<file path="src/rtl/pool_out_fifo.sv">
// pool_out_fifo: show-ahead FIFO behind the pooling/ReLU stage; tags the last pixel of each frame.
// Define POOL_OUT_LAST_EN to expose the head entry's last tag on out_last.
module pool_out_fifo #(
   parameter int CONV_BIT    = 12,
   parameter int HALF_WIDTH  = 12,
   parameter int HALF_HEIGHT = 12,
   parameter int DEPTH       = 16,
   parameter int ADDR_BIT    = 4
) (
   input  logic                clk,
   input  logic                rst,
   input  logic                valid_in,
   input  logic [CONV_BIT-1:0] max_value_1,
   input  logic [CONV_BIT-1:0] max_value_2,
   input  logic [CONV_BIT-1:0] max_value_3,
   output logic [CONV_BIT-1:0] out_data_1,
   output logic [CONV_BIT-1:0] out_data_2,
   output logic [CONV_BIT-1:0] out_data_3,
   output logic                out_valid,
   input  logic                out_ready,
   output logic [ADDR_BIT:0]   count,
   output logic                overflow,
   output logic                frame_done
`ifdef POOL_OUT_LAST_EN
   ,
   output logic                out_last
`endif
);

   localparam int COL_BIT = (HALF_WIDTH  > 1) ? $clog2(HALF_WIDTH)  : 1;
   localparam int ROW_BIT = (HALF_HEIGHT > 1) ? $clog2(HALF_HEIGHT) : 1;
   localparam logic [ADDR_BIT:0]  FULL_CNT = (ADDR_BIT+1)'(DEPTH);
   localparam logic [COL_BIT-1:0] COL_LAST = COL_BIT'(HALF_WIDTH - 1);
   localparam logic [ROW_BIT-1:0] ROW_LAST = ROW_BIT'(HALF_HEIGHT - 1);

   typedef struct packed {
      logic                last;
      logic [CONV_BIT-1:0] c3;
      logic [CONV_BIT-1:0] c2;
      logic [CONV_BIT-1:0] c1;
   } entry_t;

   entry_t              mem_q [DEPTH];
   entry_t              head;
   logic [ADDR_BIT-1:0] wr_ptr_q, wr_ptr_d, rd_ptr_q, rd_ptr_d;
   logic [ADDR_BIT:0]   count_q, count_d;
   logic [COL_BIT-1:0]  col_q, col_d;
   logic [ROW_BIT-1:0]  row_q, row_d;
   logic                overflow_q, overflow_d;
   logic                frame_done_q, frame_done_d;
   logic                rd_en, wr_en, drop, full, last_pos;

   assign head     = mem_q[rd_ptr_q];
   assign full     = (count_q == FULL_CNT);
   assign rd_en    = out_valid & out_ready;
   // A full FIFO still accepts a sample when the head leaves in the same cycle.
   assign wr_en    = valid_in & (~full | rd_en);
   assign drop     = valid_in & full & ~rd_en;
   assign last_pos = (col_q == COL_LAST) && (row_q == ROW_LAST);

   always_comb begin
      // NOTE: every _d gets its hold value first, so no branch can leave one unassigned and infer a latch.
      count_d      = count_q;
      wr_ptr_d     = wr_ptr_q;
      rd_ptr_d     = rd_ptr_q;
      col_d        = col_q;
      row_d        = row_q;
      overflow_d   = overflow_q | drop;
      frame_done_d = rd_en & head.last;
      case ({wr_en, rd_en})
         2'b10:   count_d = count_q + 1'b1;
         2'b01:   count_d = count_q - 1'b1;
         default: count_d = count_q;
      endcase
      if (wr_en) wr_ptr_d = wr_ptr_q + 1'b1;
      if (rd_en) rd_ptr_d = rd_ptr_q + 1'b1;
      // Position tracks every upstream sample, dropped or not, to stay frame-aligned.
      if (valid_in) begin
         if (col_q == COL_LAST) begin
            col_d = '0;
            row_d = (row_q == ROW_LAST) ? '0 : row_q + 1'b1;
         end else begin
            col_d = col_q + 1'b1;
         end
      end
   end

   // NOTE: sequential state uses non-blocking assignments so all registers update together at the edge.
   always_ff @(posedge clk or posedge rst) begin
      if (rst) begin
         count_q      <= '0;
         wr_ptr_q     <= '0;
         rd_ptr_q     <= '0;
         col_q        <= '0;
         row_q        <= '0;
         overflow_q   <= 1'b0;
         frame_done_q <= 1'b0;
      end else begin
         count_q      <= count_d;
         wr_ptr_q     <= wr_ptr_d;
         rd_ptr_q     <= rd_ptr_d;
         col_q        <= col_d;
         row_q        <= row_d;
         overflow_q   <= overflow_d;
         frame_done_q <= frame_done_d;
      end
   end

   // NOTE: storage is left unreset; emptiness is tracked by count_q, so stale words are never presented as valid.
   always_ff @(posedge clk) begin
      if (wr_en) mem_q[wr_ptr_q] <= {last_pos, max_value_3, max_value_2, max_value_1};
   end

   assign out_valid  = (count_q != '0);
   assign out_data_1 = head.c1;
   assign out_data_2 = head.c2;
   assign out_data_3 = head.c3;
   assign count      = count_q;
   assign overflow   = overflow_q;
   assign frame_done = frame_done_q;
`ifdef POOL_OUT_LAST_EN
   assign out_last   = out_valid & head.last;
`endif

endmodule

</file>
<file path="config.mk">
export PLATFORM = ihp-sg13g2
export DESIGN_NAME = pool_out_fifo
export DESIGN_NICKNAME = d
export VERILOG_FILES = /design/src/rtl/pool_out_fifo.sv
export SDC_FILE = /design/constraint.sdc
export NUM_CORES = 1
export LEC_CHECK = 0
export ABC_AREA = 1
export CORE_UTILIZATION = 65
export CTS_CLUSTER_DIAMETER = 50
export DETAILED_ROUTE_END_ITERATION = 10
export DONT_BUFFER_PORTS = 1
export GPL_TIMING_DRIVEN = 1
export MAX_ROUTING_LAYER = Metal4
export PLACE_DENSITY = 0.95
export RECOVER_POWER = 50
export SETUP_SLACK_MARGIN = 0.02
export SLEW_MARGIN = 20
export SYNTH_ARGS = -nofsm -noshare
export SYNTH_HDL_FRONTEND = slang
export SYNTH_SLANG_ARGS = --single-unit
</file>
<file path="constraint.sdc">
create_clock -name clk -period 2.2 [get_ports clk]
set_clock_uncertainty 0.15 [all_clocks]
set_input_delay 0.11 -clock clk [delete_from_list [all_inputs] [get_ports clk]]
set_output_delay 0.11 -clock clk [all_outputs]
set_load 0.02 [all_outputs]
</file>
==> qor.yml <==
status:
  status: "finished, violations left"
  failed_checks: "max-fanout violations"
cells_and_area:
  area_delta_synth_final_pct: 20.5
  fin_util: 0.792
  final_nets: 4104
  final_layout_size_suffix_gt1_frac: 0.0905
  antenna_cells: 0
logic_synthesis:
  synth-xor-area-share: 0.00327
  yosysUniqueCellTypes: 33
  synth_area_leaders: "dfrbpq_1 57%, o21ai_1 11%, nand2_1 8.7%"
  synthSimpleGateAreaFrac: 0.192
  synth_comb_area_leader: "simple AND/OR/NAND/NOR gates"
  synth-seq-cells: 615
  yosysTopAreaCellShare: 0.566
  synth_seq_area_share: 0.566
  synth_flop_cell: "dfrbpq_1"
  syn_inst: 3124
  synth_mux_area_frac: 0.00171
  syn_area_um2: 53200
  synth.most_common_cell: "o21ai_1"
  yosys-top-cells-count: "667 x o21ai_1, 635 x nand2_1, 615 x dfrbpq_1"
  ys_warn_count: 1
  synth-compound-area-share: 0.158
  syn_area_per_cell_um2: 17.0
  yosysTopAreaCell: "dfrbpq_1"
global_routing:
  antenna_found_initial: 0
  grt_start_max_net_pins: 17
  grt.total_usage: 0.241
  grt-ovfl-total: 0
  grt_pass1_vias: 27300
  grt_pass1_wl_um: 211000
critical_path:
  cp_data_required_time_ps: 1940
  r2r-end: "mem_q[11][15]"
  critPathMostFrequentCell: "buf_4"
  cp.arrival_ps: 1870
  critical-path-slowest-cell: "dfrbpq_1"
  r2r_start: "count[0]"
  slowest_delay_ps: 240
  path_class: "register to primary output"
  worst_setup_path_start_kind: "register"
  ff2ff_path_depth: 13
  path_max_fanout: 8
  cp_cell_sequence: "buf_4, nor2_1, buf_4, buf_4, a22oi_1, a21oi_1, nor3_1, a21oi_1, buf_8"
  crit_path_end_kind: "primary output"
  rrSetupSlack_ps: 70
floorplanning:
  core_area_um2: 81000
  die_h_um: 321
  ios: 84
  dieArea_um2: 103000
  die_w_um: 321
  start_util: 0.657
  nWellTaps: 0
  rows: 75
route:
  drcViolationCount: 0
  drt-metal2-wl_um: 65500
  routed_wl_um: 142000
  drtIter0Drc: 3427
  wl_per_cell_um: 34.4
  dr_wl_metal4_um: 22900
  wl_metal3_um: 53100
  vias_per_cell: 7.04
  antenna_left: 0
  drt_first_pass_iters: 5
  num_vias: 28900
job:
  cap_viol_max_count: 0
cts:
  insertion_delay_ps: 340
  ctsRootBufferMaster: "buf_16"
  cts_buffer_depth: 3
  htreeDepth: 4
  cts_setup_buffers: 0
  numCtsBuffers: 107
  path_clk_slew_ps: 30
  cts_tree: "done"
  numClockSinks: 615
placement:
  pre_cts_ws_ps: 333
  dp_hpwl_um: 82300
  portBuffers: 0
  gp_congestion: 0.594
sta:
  relSlewSlack: 0.828
  min_period_over_period: 0.969
  fmax_ghz: 0.469
  tightestPinTransition_ps: 431
  rsz0062_at_grt: "true"
  setup_violations: 0
  period_needed_ps: 2130
  drv_fanout: 1
  finalMaxSlewViolations: 0
  setup_ws_ps: 68.0
  finalHoldViolCount: 0
  fin_tns_setup_ps: 0
pwr:
  power_density_nw_per_um2: 777
  p_leak_nw: 1650
  vdd_drop_max_v: 0.0334
worst_hold_path:
  hp-class: "input pin to register"
  min_from: "max_value_2[1]"
  worstHoldEndpoint: "mem_q[10][13]"
  holdPathStages: 3
==> registers in the layout (all words and copies together), names as in the netlist <==
name	flops
wr_ptr_q	4
frame_done	1
mem_q	592
overflow	1
col_q	4
row_q	4
rd_ptr_q	4
count	5
==> routing by layer <==
metal   part of all wire  global-route usage
Metal3              0.38               0.232
Metal2              0.46               0.455
Metal5                 0                   -
Metal4              0.16              0.0397
==> worst max-delay path by stage <==
stage                     depth (start not counted)   startpoint        endpoint
after floorplan                                  12     count[0]    mem_q[7][36]
after global placement                           12     count[0]    mem_q[15][5]
after detailed placement                         11     count[0]    mem_q[6][29]
after CTS                                        10  rd_ptr_q[0]  out_data_2[11]
after global routing                             10  rd_ptr_q[0]   out_data_3[7]
final                                             9  rd_ptr_q[0]   out_data_2[4]
==> what timing repair did <==
action | 4_1_cts | 5_1_grt
endpoints found under the setup margin | 28 | 31
hold buffers | 39 | 0
endpoints found under the hold margin | 373 | 0
gates resized for setup | 26 | 65
pin swaps | 0 | 5
==> cells by family after synthesis <==
group	Yosys count
compound gates	894
xor+xnor	12
buf+inv	354
flops	615
mux	5
other cells	1
simple gates	1243
==> stage by stage <==
step | hold WS, ps | cell area [um^2] | power [mW] | instances
6_report | 133 | 64100 | 49.9 | 4111
5_1_grt | 24.9 | 64100 | 51.4 | 4111
4_1_cts | 35.8 | 64000 | 48.8 | 4111
3_5_place_dp | 35.5 | 57600 | 35.8 | 3916
3_3_place_gp | 35.3 | 57600 | 34.9 | 3916
2_1_floorplan | 112 | 57500 | 31.9 | 3715
==> layout by cell type, fill, tap and decap left out, drive strengths merged <==
master	count
a21o	6
a21oi	126
a221oi	30
a22oi	65
and2	6
buf	612
dfrbpq	615
dlygate4sd3	39
inv	99
mux2	5
nand2	710
nand2b	214
nand3	217
nand4	1
nor2	64
nor2b	10
nor3	18
nor4	2
o21ai	667
or2	1
tiehi	592
xnor2	9
xor2	3
==> cell type report <==
class	instances	area, um^2
Clock buffer	129	5520
Multi-Input combinational cell	2154	18900
Clock inverter	27	189
Timing Repair Buffer	522	4710
Inverter	72	408
Sequential cell	615	30100
Fill cell	2606	16800
Tie cell	592	4300
==> critical path: cells and delay by family, from the launching register on <==
family	cells	cell delay, ps
AOI/OAI and AO/OA	3	480
and+or+nand+nor	2	190
DFF	1	240
buffers and inverters	4	620
==> power by group <==
part | internal (mW) | switching [mW]
sequential | 22.0 | 2.30
combinational | 4.80 | 8.67
clock | 8.07 | 3.97
total | 34.9 | 14.9
Power figures use the tool's default switching activity.
